[config.mk]
export PLATFORM = asap7
export DESIGN_NAME = apb_master_bridge
export DESIGN_NICKNAME = d
export VERILOG_FILES = /design/src/rtl/apb_master_bridge.sv
export SDC_FILE = /design/constraint.sdc
export NUM_CORES = 1
export LEC_CHECK = 0
export ABC_AREA = 0
export BUFFER_PORTS_ARGS = -buffer_cell BUFx3_ASAP7_75t_R
export CORE_ASPECT_RATIO = 1.25
export CORE_MARGIN = 1
export CORE_UTILIZATION = 54
export CORNER = BC
export CTS_CLUSTER_DIAMETER = 8
export CTS_CLUSTER_SIZE = 14
export DETAILED_ROUTE_END_ITERATION = 7
export MAX_ROUTING_LAYER = M5
export PLACE_DENSITY = 0.87
export SYNTH_ARGS = -nofsm -noshare
export SYNTH_HDL_FRONTEND = slang
export SYNTH_SLANG_ARGS = --single-unit
[constraint.sdc]
# times in ps, capacitances in fF
create_clock -name PCLK -period 290 [get_ports PCLK]
set_clock_uncertainty 20 [all_clocks]
set_input_delay 58 -clock PCLK [delete_from_list [all_inputs] [get_ports PCLK]]
set_output_delay 58 -clock PCLK [all_outputs]
set_load 5 [all_outputs]
[src/rtl/apb_master_bridge.sv]
// rtl/apb_master_bridge.sv - single-outstanding APB requester driven by a valid/ready command port
//
// Converts one command at a time into an APB SETUP/ACCESS transfer and returns
// a one-cycle response pulse carrying read data (or 0 for writes).
//
// Optional feature macro: APB_MASTER_TIMEOUT_EN
//   defined   : ACCESS is aborted after TIMEOUT_CYCLES wait cycles, rsp_err=1
//   undefined : ACCESS waits for PREADY indefinitely, rsp_err is constant 0
//
// Ports:
//   PCLK, PRESET                 clock, synchronous active-high reset
//   cmd_valid / cmd_ready        command handshake
//   cmd_write, cmd_addr, cmd_wdata   command payload
//   rsp_valid, rsp_rdata, rsp_err    one-cycle completion pulse (no backpressure)
//   PSEL, PENABLE, PWRITE, PADDR, PWDATA   APB requester outputs
//   PRDATA, PREADY               APB completer inputs
module apb_master_bridge #(
    parameter int ADDR_WIDTH     = 8,
    parameter int DATA_WIDTH     = 32,
    parameter int TIMEOUT_CYCLES = 16
) (
    input  logic                  PCLK,
    input  logic                  PRESET,
    input  logic                  cmd_valid,
    output logic                  cmd_ready,
    input  logic                  cmd_write,
    input  logic [ADDR_WIDTH-1:0] cmd_addr,
    input  logic [DATA_WIDTH-1:0] cmd_wdata,
    output logic                  rsp_valid,
    output logic [DATA_WIDTH-1:0] rsp_rdata,
    output logic                  rsp_err,
    output logic                  PSEL,
    output logic                  PENABLE,
    output logic                  PWRITE,
    output logic [ADDR_WIDTH-1:0] PADDR,
    output logic [DATA_WIDTH-1:0] PWDATA,
    input  logic [DATA_WIDTH-1:0] PRDATA,
    input  logic                  PREADY
);

    typedef enum logic [1:0] {
        ST_IDLE   = 2'd0,
        ST_SETUP  = 2'd1,
        ST_ACCESS = 2'd2
    } state_t;

    // Last wait count value before abort: the abort edge is the one at which
    // the count would reach TIMEOUT_CYCLES.
    localparam logic [7:0] LP_TO_LAST = 8'(TIMEOUT_CYCLES - 1);

    state_t                  r_state;
    state_t                  w_next;
    logic                    r_psel;
    logic                    r_penable;
    logic                    r_pwrite;
    logic [ADDR_WIDTH-1:0]   r_paddr;
    logic [DATA_WIDTH-1:0]   r_pwdata;
    logic                    r_rsp_valid;
    logic [DATA_WIDTH-1:0]   r_rsp_rdata;

    logic                    w_accept;
    logic                    w_done;
    logic                    w_timeout;
    logic                    w_psel_nxt;
    logic                    w_penable_nxt;
    logic                    w_rsp_valid_nxt;
    logic [DATA_WIDTH-1:0]   w_rdata_nxt;

`ifdef APB_MASTER_TIMEOUT_EN
    logic [7:0]              r_wait_cnt;
    logic                    r_rsp_err;

    assign w_timeout = (r_state == ST_ACCESS) && !PREADY && (r_wait_cnt == LP_TO_LAST);

    always_ff @(posedge PCLK) begin
        if (PRESET) begin
            r_wait_cnt <= '0;
            r_rsp_err  <= 1'b0;
        end else begin
            r_rsp_err <= w_timeout;
            if (r_state == ST_SETUP)
                r_wait_cnt <= '0;
            else if ((r_state == ST_ACCESS) && !PREADY)
                r_wait_cnt <= r_wait_cnt + 8'd1;
        end
    end

    assign rsp_err = r_rsp_err;
`else
    logic                    w_unused_cfg;

    assign w_unused_cfg = ^LP_TO_LAST;
    assign w_timeout    = 1'b0;
    assign rsp_err      = 1'b0;
`endif

    assign w_accept = (r_state == ST_IDLE) && cmd_valid;
    assign w_done   = (r_state == ST_ACCESS) && PREADY;

    // State register
    always_ff @(posedge PCLK) begin
        if (PRESET)
            r_state <= ST_IDLE;
        else
            r_state <= w_next;
    end

    // Next-state logic
    always_comb begin
        w_next = r_state;
        case (r_state)
            ST_IDLE:   if (cmd_valid) w_next = ST_SETUP;
            ST_SETUP:  w_next = ST_ACCESS;
            ST_ACCESS: if (PREADY || w_timeout) w_next = ST_IDLE;
            default:   w_next = ST_IDLE;
        endcase
    end

    // Output decode: next values for the registered outputs
    always_comb begin
        w_psel_nxt      = (w_next != ST_IDLE);
        w_penable_nxt   = (w_next == ST_ACCESS);
        w_rsp_valid_nxt = w_done || w_timeout;
        w_rdata_nxt     = r_rsp_rdata;
        if (w_done)
            w_rdata_nxt = r_pwrite ? '0 : PRDATA;
        else if (w_timeout)
            w_rdata_nxt = '0;
    end

    // Registered outputs; bus address/data/direction hold their last value in IDLE
    always_ff @(posedge PCLK) begin
        if (PRESET) begin
            r_psel      <= 1'b0;
            r_penable   <= 1'b0;
            r_pwrite    <= 1'b0;
            r_paddr     <= '0;
            r_pwdata    <= '0;
            r_rsp_valid <= 1'b0;
            r_rsp_rdata <= '0;
        end else begin
            r_psel      <= w_psel_nxt;
            r_penable   <= w_penable_nxt;
            r_rsp_valid <= w_rsp_valid_nxt;
            r_rsp_rdata <= w_rdata_nxt;
            if (w_accept) begin
                r_pwrite <= cmd_write;
                r_paddr  <= cmd_addr;
                r_pwdata <= cmd_wdata;
            end
        end
    end

    // Gated by PRESET so no command is offered during the reset cycle
    assign cmd_ready = (r_state == ST_IDLE) && !PRESET;

    assign PSEL      = r_psel;
    assign PENABLE   = r_penable;
    assign PWRITE    = r_pwrite;
    assign PADDR     = r_paddr;
    assign PWDATA    = r_pwdata;
    assign rsp_valid = r_rsp_valid;
    assign rsp_rdata = r_rsp_rdata;

endmodule

==> impl_metrics.tcl, run 1 <==
set metrics [dict create \
    synth_area_per_cell_um2 0.122 \
    synth_top_area_share_pct 44.6 \
    postCtsSetupBuffers 0 \
    grtUsageTotal_pct 12.3 \
    die-area_um2 136 \
    setup_viol 0 \
    grt_max_degree 57 \
    grt-ovfl-total 0 \
    htreeDepth 3 \
    synth_common_cells "INVx1 (111), DFFHQNx1 (77), NAND2x1 (41)" \
    slew_headroom_pct 51.8 \
    ctsResizeCount 0 \
    wirelength_mm 1.04 \
    drive_gt1_share_pct 45.5 \
    drt_pass1_iterations 2 \
    yosysWarnings 1 \
    cts_tree "done" \
    synth_top_area_cell "DFFHQNx1" \
    worst-setup-path-type "register to primary output" \
    power_density_nw_per_um2 13900 \
    syn-cell-area_um2 50.3 \
    p_sw_share_pct 29.4 \
    vias 3824 \
    async_flop_share_pct 0 \
    grt_setup_unrepaired "false" \
    viasPerCell 6.05 \
    dp_hpwl_um 767 \
    cts_buffers 9 \
    p_clk_share_pct 27.7 \
    syn-num-nets 490 \
    grt_first_pass_wirelength_mm 1.69 \
    die-height_um 12.8 \
    clk_pin_slew_ps 28 \
    synth_ff_type "DFFHQNx1" \
    place_congestion 0.594 \
    hold_buffers 0 \
    slew_viol_final 0 \
    n_antenna_cell 0 \
    timing.fmax_mhz 4250 \
    fin_crit_ps 235 \
    yosys-top-cells-area "DFFHQNx1 (45%), INVx1 (9.6%), OA211x2 (9.3%)" \
    power_switching_uw 267 \
    crit_path_end_kind "primary output" \
    grt_pass1_vias 3842 \
    placementRows 39 \
    drv_cap 0 \
    cts_buffer_depth 2 \
    ys_seq_area_share_pct 44.6 \
    nets 626 \
    first_iter_violations 142 \
    syn_inst 413 \
    fin_tns_setup_ps 0 \
    ant_nets 0 \
    start_kind "register" \
    ys_ff_latch 77 \
    yosysMostFrequentCell "INVx1" \
    clkLatencyLatePin_ps 46 \
    p_seq_share_pct 49.3 \
    status "complete, no violations" \
    hold_class "input pin to register" \
    route.detailed.drc 0 \
    port-buffer-count 153 \
    die_x_um 10.6 \
    critical_path_arrival_ps 157 \
    cts_sinks 77 \
    clockRootBuffer "BUFx2" \
    worstPathRequired_ps 212 \
    tightest_slew_ps 154 \
    hold_violations 0 \
    area_growth_pct 29.4 \
    p_comb_share_pct 23.0 \
    wire_per_inst_um 1.64 \
    p_leak_nw 42.0 \
    fin_hold_ws_ps 5.31 \
    io_pins 155 \
    initial_core_util_pct 55.7 \
    finalCritPeriodShare_pct 81.1 \
    core_um2 90.4 \
    vdd_ir_drop_max_mv 3.73 \
    crit_path_max_fanout 33 \
    synthDistinctLibCells 18 \
    intPower_uw 641 \
]
[stage by stage]
step / power (mW) / util [%] / worst slack [ps] / cells / area, um^2
6_report: 0.908 / 72.0 / 54.9 / 632 / 65.1
5_1_grt: 0.933 / 72.0 / 46.2 / 632 / 65.1
4_1_cts: 0.911 / 72.0 / 52.8 / 632 / 65.1
3_5_place_dp: 0.672 / 70.3 / 69.3 / 616 / 63.6
3_3_place_gp: 0.670 / 70.3 / 73.3 / 616 / 63.6
2_1_floorplan: 0.604 / - / 81.0 / 413 / 50.3
[cell usage in the layout, fill, tap and decap left out]
cell type / instances
BUFx3: 158
INVx1: 111
DFFHQNx1: 77
NAND2x1: 41
OA211x2: 40
OR2x2: 33
OR5x1: 32
OAI21x1: 32
BUFx2: 10
AND3x1: 3
AND4x1: 3
AND2x2: 2
BUFx12: 2
BUFx4f: 2
INVx3: 2
BUFx6f: 2
NAND3x2: 1
AO21x1: 1
OR3x1: 1
TIELOx1: 1
[critical path, stage by stage (launching register included)]
cell	delay, ps
DFFHQNx1	43
INVx1	9
BUFx3	28
BUFx3	25
[power groups by stage]
stage	Sequential, mW	Clock (mW)	Combinational, mW
final	0.448	0.251	0.209
after global routing	0.449	0.266	0.218
after CTS	0.448	0.254	0.210
after detailed placement	0.463	0	0.209
after floorplan	0.460	0	0.144
after global placement	0.463	0	0.207
[path summary, 6_finish.rpt]
path,start,to,slack [ps],cells after the start
setup / recovery,PWRITE,PWRITE,55,3
setup reg to reg,r_state[0],rsp_rdata[24],70,3
hold reg to reg,rsp_rdata[7],rsp_rdata[7],28,2
hold / removal,cmd_valid,r_state[0],5,2
[flip-flops by register name, summed over array words and instances, names as in the netlist]
register	cells
rsp_valid	1
PSEL	1
rsp_rdata	32
r_state	2
PWDATA	32
PWRITE	1
PADDR	8
[cell families after synthesis]
kind of cell | Yosys count | share of synthesized area [%]
and+or+nand+nor | 116 | 22.5
buffers and inverters | 146 | 16.0
DFF | 77 | 44.6
other | 1 | 0.0869
AOI/OAI and AO/OA | 73 | 16.9
[final cells by class]
type / count / area, um^2
Multi-Input combinational cell: 189 / 19.8
Timing Repair Buffer: 160 / 14.1
Clock buffer: 14 / 1.43
Fill cell: 500 / 25.3
Clock inverter: 2 / 0.146
Tap cell: 78 / 2.27
Sequential cell: 77 / 22.5
Inverter: 111 / 4.86
Tie cell: 1 / 0.0437
[layer usage]
metal	up-vias	global-route usage [%]	routed length [um]
M1	1585	-	-
M2	1891	19.6	378
M3	271	16.5	441
M4	77	6.29	149
M5	0	4.80	67
M6	0	-	0
M7	-	-	0
Note: power is estimated with default switching activity, not from simulation.
==> inputs of run 2 (changes only) <==
--- a/config.mk
+++ b/config.mk
@@ -9,13 +9,13 @@
 export BUFFER_PORTS_ARGS = -buffer_cell BUFx3_ASAP7_75t_R
 export CORE_ASPECT_RATIO = 1.25
 export CORE_MARGIN = 1
-export CORE_UTILIZATION = 54
+export CORE_UTILIZATION = 45
 export CORNER = BC
 export CTS_CLUSTER_DIAMETER = 8
 export CTS_CLUSTER_SIZE = 14
 export DETAILED_ROUTE_END_ITERATION = 7
 export MAX_ROUTING_LAYER = M5
-export PLACE_DENSITY = 0.87
+export PLACE_DENSITY = 0.78
 export SYNTH_ARGS = -nofsm -noshare
 export SYNTH_HDL_FRONTEND = slang
 export SYNTH_SLANG_ARGS = --single-unit
==> constraint.sdc (replaced) <==
# times in ps, capacitances in fF
create_clock -name PCLK -period 200 [get_ports PCLK]
set_clock_uncertainty 20 [all_clocks]
set_input_delay 40 -clock PCLK [delete_from_list [all_inputs] [get_ports PCLK]]
set_output_delay 40 -clock PCLK [all_outputs]
set_load 5 [all_outputs]
==> impl_metrics.tcl, run 2 (synthesis gave the netlist of run 1 again) <==
set metrics [dict create \
    status "finished, violations left" \
    violations "negative setup slack" \
    critical_path_arrival_ps 149 \
    port-buffer-count 153 \
    wl_m2_um 450 \
    crit_slowest_cell "DFFHQNx2" \
    hold_depth 3 \
    dpl_cell_area_um2 64.7 \
    crit_path_end_kind "primary output" \
    m3_length_um 550 \
    clkLatencyLatePin_ps 47 \
    layout_commonest_cell "BUFx3" \
    grtUsageTotal_pct 11.9 \
    min_to "PWDATA[8]" \
    dpl_worst_slack_ps 15.3 \
    place_congestion 0.605 \
    layout_common_cells "BUFx3 (161), INVx1 (109), DFFHQNx1 (76), BUFx2 (76), NAND2x1 (41)" \
    vdd_ir_drop_max_mv 8.31 \
    hold_path.startpoint "cmd_wdata[8]" \
    hold_class "input pin to register" \
    fin_ws_ps -8.59 \
    m4WireLength_um 123 \
    hold_violations 0 \
    initial_core_util_pct 46.2 \
    cts_tree "done" \
    wirelength_mm 1.18 \
    fin_crit_ps 209 \
    tightest_slew_ps 61.5 \
    worst-setup-path-type "register to primary output" \
    placementRows 43 \
    dp_hpwl_um 799 \
    r2r_slack_ps 2 \
    cpPeakStageDelay_ps 51 \
    cts_sinks 77 \
    clockRootBuffer "BUFx4" \
    rr_worst_depth 6 \
    io_pins 155 \
    die_x_um 11.5 \
    clk_pin_slew_ps 19 \
    drt_pass1_iterations 4 \
    die-height_um 13.8 \
    cp_top_family "flip-flops" \
    area_growth_pct 45.1 \
    vias 4217 \
    finalCritPeriodShare_pct 104 \
    core_um2 109 \
    grt-ovfl-total 0 \
    drive_gt1_share_pct 53.4 \
    r2r-start "r_state[1]" \
    die-area_um2 158 \
    grt_max_degree 65 \
    wire_per_inst_um 1.63 \
    ant_nets 0 \
    power_density_nw_per_um2 19700 \
    worstPathRequired_ps 140 \
    slew_headroom_pct 80.8 \
    r2r_end "PWDATA[26]" \
    cts_buffers 9 \
    grt_pass1_vias 4221 \
    grt_first_pass_wirelength_mm 1.93 \
    top_layer "M5" \
    p_leak_nw 48.2 \
    grt_setup_unrepaired "true" \
    crit_buf_inv 2 \
    power.total_mw 1.44 \
    setup_viol 1 \
    start_kind "register" \
    crit_chain "BUFx12f, AND3x1, BUFx3" \
    fin_util_pct 67.0 \
    crit_path_max_fanout 3 \
    route.detailed.drc 0 \
    timing.fmax_mhz 4790 \
    cts_buffer_depth 2 \
    viasPerCell 5.79 \
    fin_hold_ws_ps 2.53 \
    stdcell_area_um2 73.1 \
    nets 714 \
    drv_cap 0 \
    htreeDepth 3 \
    first_iter_violations 175 \
    n_antenna_cell 0 \
    slew_viol_final 0 \
]
==> run 2: changes by cell type in the layout (fill, tap and decap cells not counted), sizes merged <==
| cell | delta |
|---|---|
| BUF | +88 |
==> run 2: metrics by stage <==
| stage | setup TNS [ps] | instances |
|---|---|---|
| after detailed placement | 0 | 630 |
| final | -8.59 | 728 |
| after global routing | -16.6 | 728 |
| after floorplan | 0 | 413 |
| after CTS | -7.93 | 724 |
| after global placement | 0 | 630 |
==> run 2: repair_timing <==
| item | CTS | global route |
|---|---|---|
| gates resized for setup | 7 | 4 |
| endpoints found under the setup margin | 3 | 12 |
| hold endpoints to repair | 73 | 1 |
| cloned | 1 | 0 |
| setup buffers | 4 | 3 |
| pin swaps | 0 | 1 |
| hold buffers | 73 | 1 |
==> run 2: report_power, final <==
group / internal [mW] / total, mW / leakage, nW / switching (mW)
Combinational: 0.180 / 0.357 / 34.1 / 0.177
Sequential: 0.625 / 0.651 / 12.6 / 0.0261
Clock: 0.226 / 0.428 / 1.55 / 0.203
==> run 2: worst max-delay path by stage <==
stage	end	slack (ps)	cells after the start	startpoint
3_3_place_gp	cmd_ready	18	3	r_state[1]
2_1_floorplan	cmd_ready	27	3	PRESET
3_5_place_dp	PWDATA[0]	15	4	r_state[1]
4_1_cts	cmd_ready	-8	3	r_state[1]
6_report	cmd_ready	-9	3	r_state[1]
5_1_grt	cmd_ready	-12	3	r_state[1]
==> run 2: layout make-up <==
class	instances	area, um^2
Tie cell	1	0.0437
Multi-Input combinational cell	189	19.8
Clock inverter	2	0.146
Fill cell	546	36.0
Tap cell	86	2.51
Clock buffer	14	1.76
Timing Repair Buffer	248	21.4
Inverter	111	4.91
Sequential cell	77	22.5
==> run 2: worst register-to-register path, stage by stage, from the launching register on <==
cell      delay [ps]
DFFHQNx2          52
BUFx6f            19
BUFx4f            15
NAND3x2           26
BUFx6f            26
NAND2x1           12
OA211x2           27
==> run 2: routing by layer <==
layer	vias to the layer above	GRT usage, %
M1	1761	-
M2	2113	19.7
M3	270	17.6
M4	73	3.96
M5	0	3.74
M6	0	-
M7	-	-
==> inputs of run 3 (changes only) <==
--- a/config.mk
+++ b/config.mk
@@ -9,13 +9,13 @@
 export BUFFER_PORTS_ARGS = -buffer_cell BUFx3_ASAP7_75t_R
 export CORE_ASPECT_RATIO = 1.25
 export CORE_MARGIN = 1
-export CORE_UTILIZATION = 45
+export CORE_UTILIZATION = 54
 export CORNER = BC
 export CTS_CLUSTER_DIAMETER = 8
 export CTS_CLUSTER_SIZE = 14
 export DETAILED_ROUTE_END_ITERATION = 7
 export MAX_ROUTING_LAYER = M5
-export PLACE_DENSITY = 0.78
+export PLACE_DENSITY = 0.87
 export SYNTH_ARGS = -nofsm -noshare
 export SYNTH_HDL_FRONTEND = slang
 export SYNTH_SLANG_ARGS = --single-unit
==> constraint.sdc (replaced) <==
# times in ps, capacitances in fF
create_clock -name PCLK -period 250 [get_ports PCLK]
set_clock_uncertainty 20 [all_clocks]
set_input_delay 50 -clock PCLK [delete_from_list [all_inputs] [get_ports PCLK]]
set_output_delay 50 -clock PCLK [all_outputs]
set_load 5 [all_outputs]
==> impl_metrics.tcl, run 3 (synthesis gave the netlist of run 1 again) <==
set metrics [dict create \
    cts_buffers 9 \
    fin_ws_ps 24.9 \
    placementRows 39 \
    die_x_um 10.6 \
    grt_setup_unrepaired "false" \
    crit_path_max_fanout 8 \
    r2r_end "PWRITE" \
    start_kind "register" \
    vdd_ir_drop_max_mv 5.18 \
    worstPathRequired_ps 180 \
    tightest_slew_ps 101 \
    crit_buf_inv 1 \
    setup_viol 0 \
    cts_sinks 77 \
    hold_path.startpoint "PRDATA[23]" \
    htreeDepth 3 \
    grt-ovfl-total 0 \
    fin_tns_setup_ps 0 \
    finalCritPeriodShare_pct 90.1 \
    r2r_slack_ps 51 \
    p_leak_nw 44.4 \
    io_pins 155 \
    cp_top_family "flip-flops" \
    route.detailed.drc 0 \
    hold_class "input pin to register" \
    core_um2 90.4 \
    drive_gt1_share_pct 49.5 \
    drv_cap 0 \
    slew_viol_final 0 \
    grt_first_pass_wirelength_mm 1.78 \
    r2r-start "r_state[0]" \
    hold_violations 0 \
    n_antenna_cell 0 \
    status "complete, no violations" \
    fin_crit_ps 225 \
    cts_buffer_depth 2 \
    cts_tree "done" \
    crit_path_end_kind "primary output" \
    initial_core_util_pct 55.7 \
    critical_path_arrival_ps 155 \
    drt_pass1_iterations 4 \
    crit_slowest_cell "DFFHQNx1" \
    nets 670 \
    viasPerCell 5.93 \
    area_growth_pct 36.5 \
    fin_hold_ws_ps 3.03 \
    port-buffer-count 153 \
    place_congestion 0.608 \
    grtUsageTotal_pct 13.2 \
    dp.cells 618 \
    layout_common_cells "BUFx3 (159), INVx1 (111), DFFHQNx1 (77)" \
    nFillCells 440 \
    layout_commonest_cell "BUFx3" \
    first_iter_violations 158 \
    cpPeakStageDelay_ps 64 \
    die-area_um2 136 \
    vias 4011 \
    min_to "rsp_rdata[23]" \
    dpl_worst_slack_ps 52.2 \
    crit_chain "AND3x1, BUFx3" \
    grt_max_degree 65 \
    cp.depth 2 \
    fin_cells 676 \
    die-height_um 12.8 \
    slew_headroom_pct 68.3 \
    timing.fmax_mhz 4440 \
    ant_nets 0 \
    grt_pass1_vias 3918 \
    clkLatencyLatePin_ps 47 \
    hold_depth 4 \
    worst-setup-path-type "register to primary output" \
    rr_worst_depth 4 \
    dp_hpwl_um 777 \
    clk_pin_slew_ps 28 \
    wire_per_inst_um 1.66 \
    clockRootBuffer "BUFx2" \
    wirelength_mm 1.12 \
    power_density_nw_per_um2 16200 \
]
[run 3: cell types whose count changed in the layout (fill, tap and decap cells not counted)]
cell / change
DFFHQNx2: -1
INVx2: -1
BUFx4: -10
BUFx3: -2
INVx1: +2
BUFx2: -24
BUFx6f: -7
DFFHQNx1: +1
INVx3: -1
BUFx12: +1
BUFx12f: -1
INVx4: -1
[run 3: how the worst max path moves through the flow]
stage,from,end,slack (ps)
finish,r_state[0],cmd_ready,25
global route,r_state[0],cmd_ready,17
CTS,r_state[0],cmd_ready,25
detailed placement,r_state[0],PWRITE,52
global placement,r_state[0],PWRITE,56
floorplan,PRESET,cmd_ready,57
[run 3: worst min-delay path, cell delays in order]
cell     delay (ps)
BUFx3            10
INVx1             4
OR5x1            14
OAI21x1           5
[run 3: what timing repair did]
| item | CTS | global route |
|---|---|---|
| resized for setup | 0 | 0 |
| hold buffers | 39 | 3 |
| endpoints found under the hold margin | 39 | 3 |
| setup buffers | 0 | 0 |
[run 3: power by group]
part / leakage [nW] / internal (mW) / switching (mW)
registers: 12.5 / 0.499 / 0.0214
clock network: 1.48 / 0.173 / 0.161
logic: 30.4 / 0.126 / 0.134
total: 44.4 / 0.797 / 0.316
[run 3: metrics by stage]
| stage | total power [mW] | area [um^2] | util (%) |
|---|---|---|---|
| after global routing | 1.14 | 68.7 | 76.0 |
| final | 1.11 | 68.7 | 76.0 |
| after global placement | 0.779 | 63.8 | 70.6 |
| after floorplan | 0.700 | 50.3 | - |
| after detailed placement | 0.782 | 63.8 | 70.6 |
| after CTS | 1.11 | 68.5 | 75.7 |
[run 3: final cells by class]
class                   instances  area, um^2  area share (%)
clock buffers                  15        1.78            2.59
clock inverters                 1      0.0729           0.106
inverters                     111        4.86            7.07
multi-input cells             189        19.8            28.8
flip-flops and latches         77        22.5            32.7
well taps                      78        2.27            3.31
tie cells                       1      0.0437          0.0637
repair buffers                204        17.4            25.3
[run 3: layer usage]
layer / wire length (um) / track usage [%] / up-vias
M4: 159 / 6.53 / 81
M1: - / - / 1673
M6: 0 / - / 0
M7: 0 / - / -
M2: 399 / 21.4 / 1977
M5: 64 / 4.34 / 0
M3: 496 / 18.0 / 280
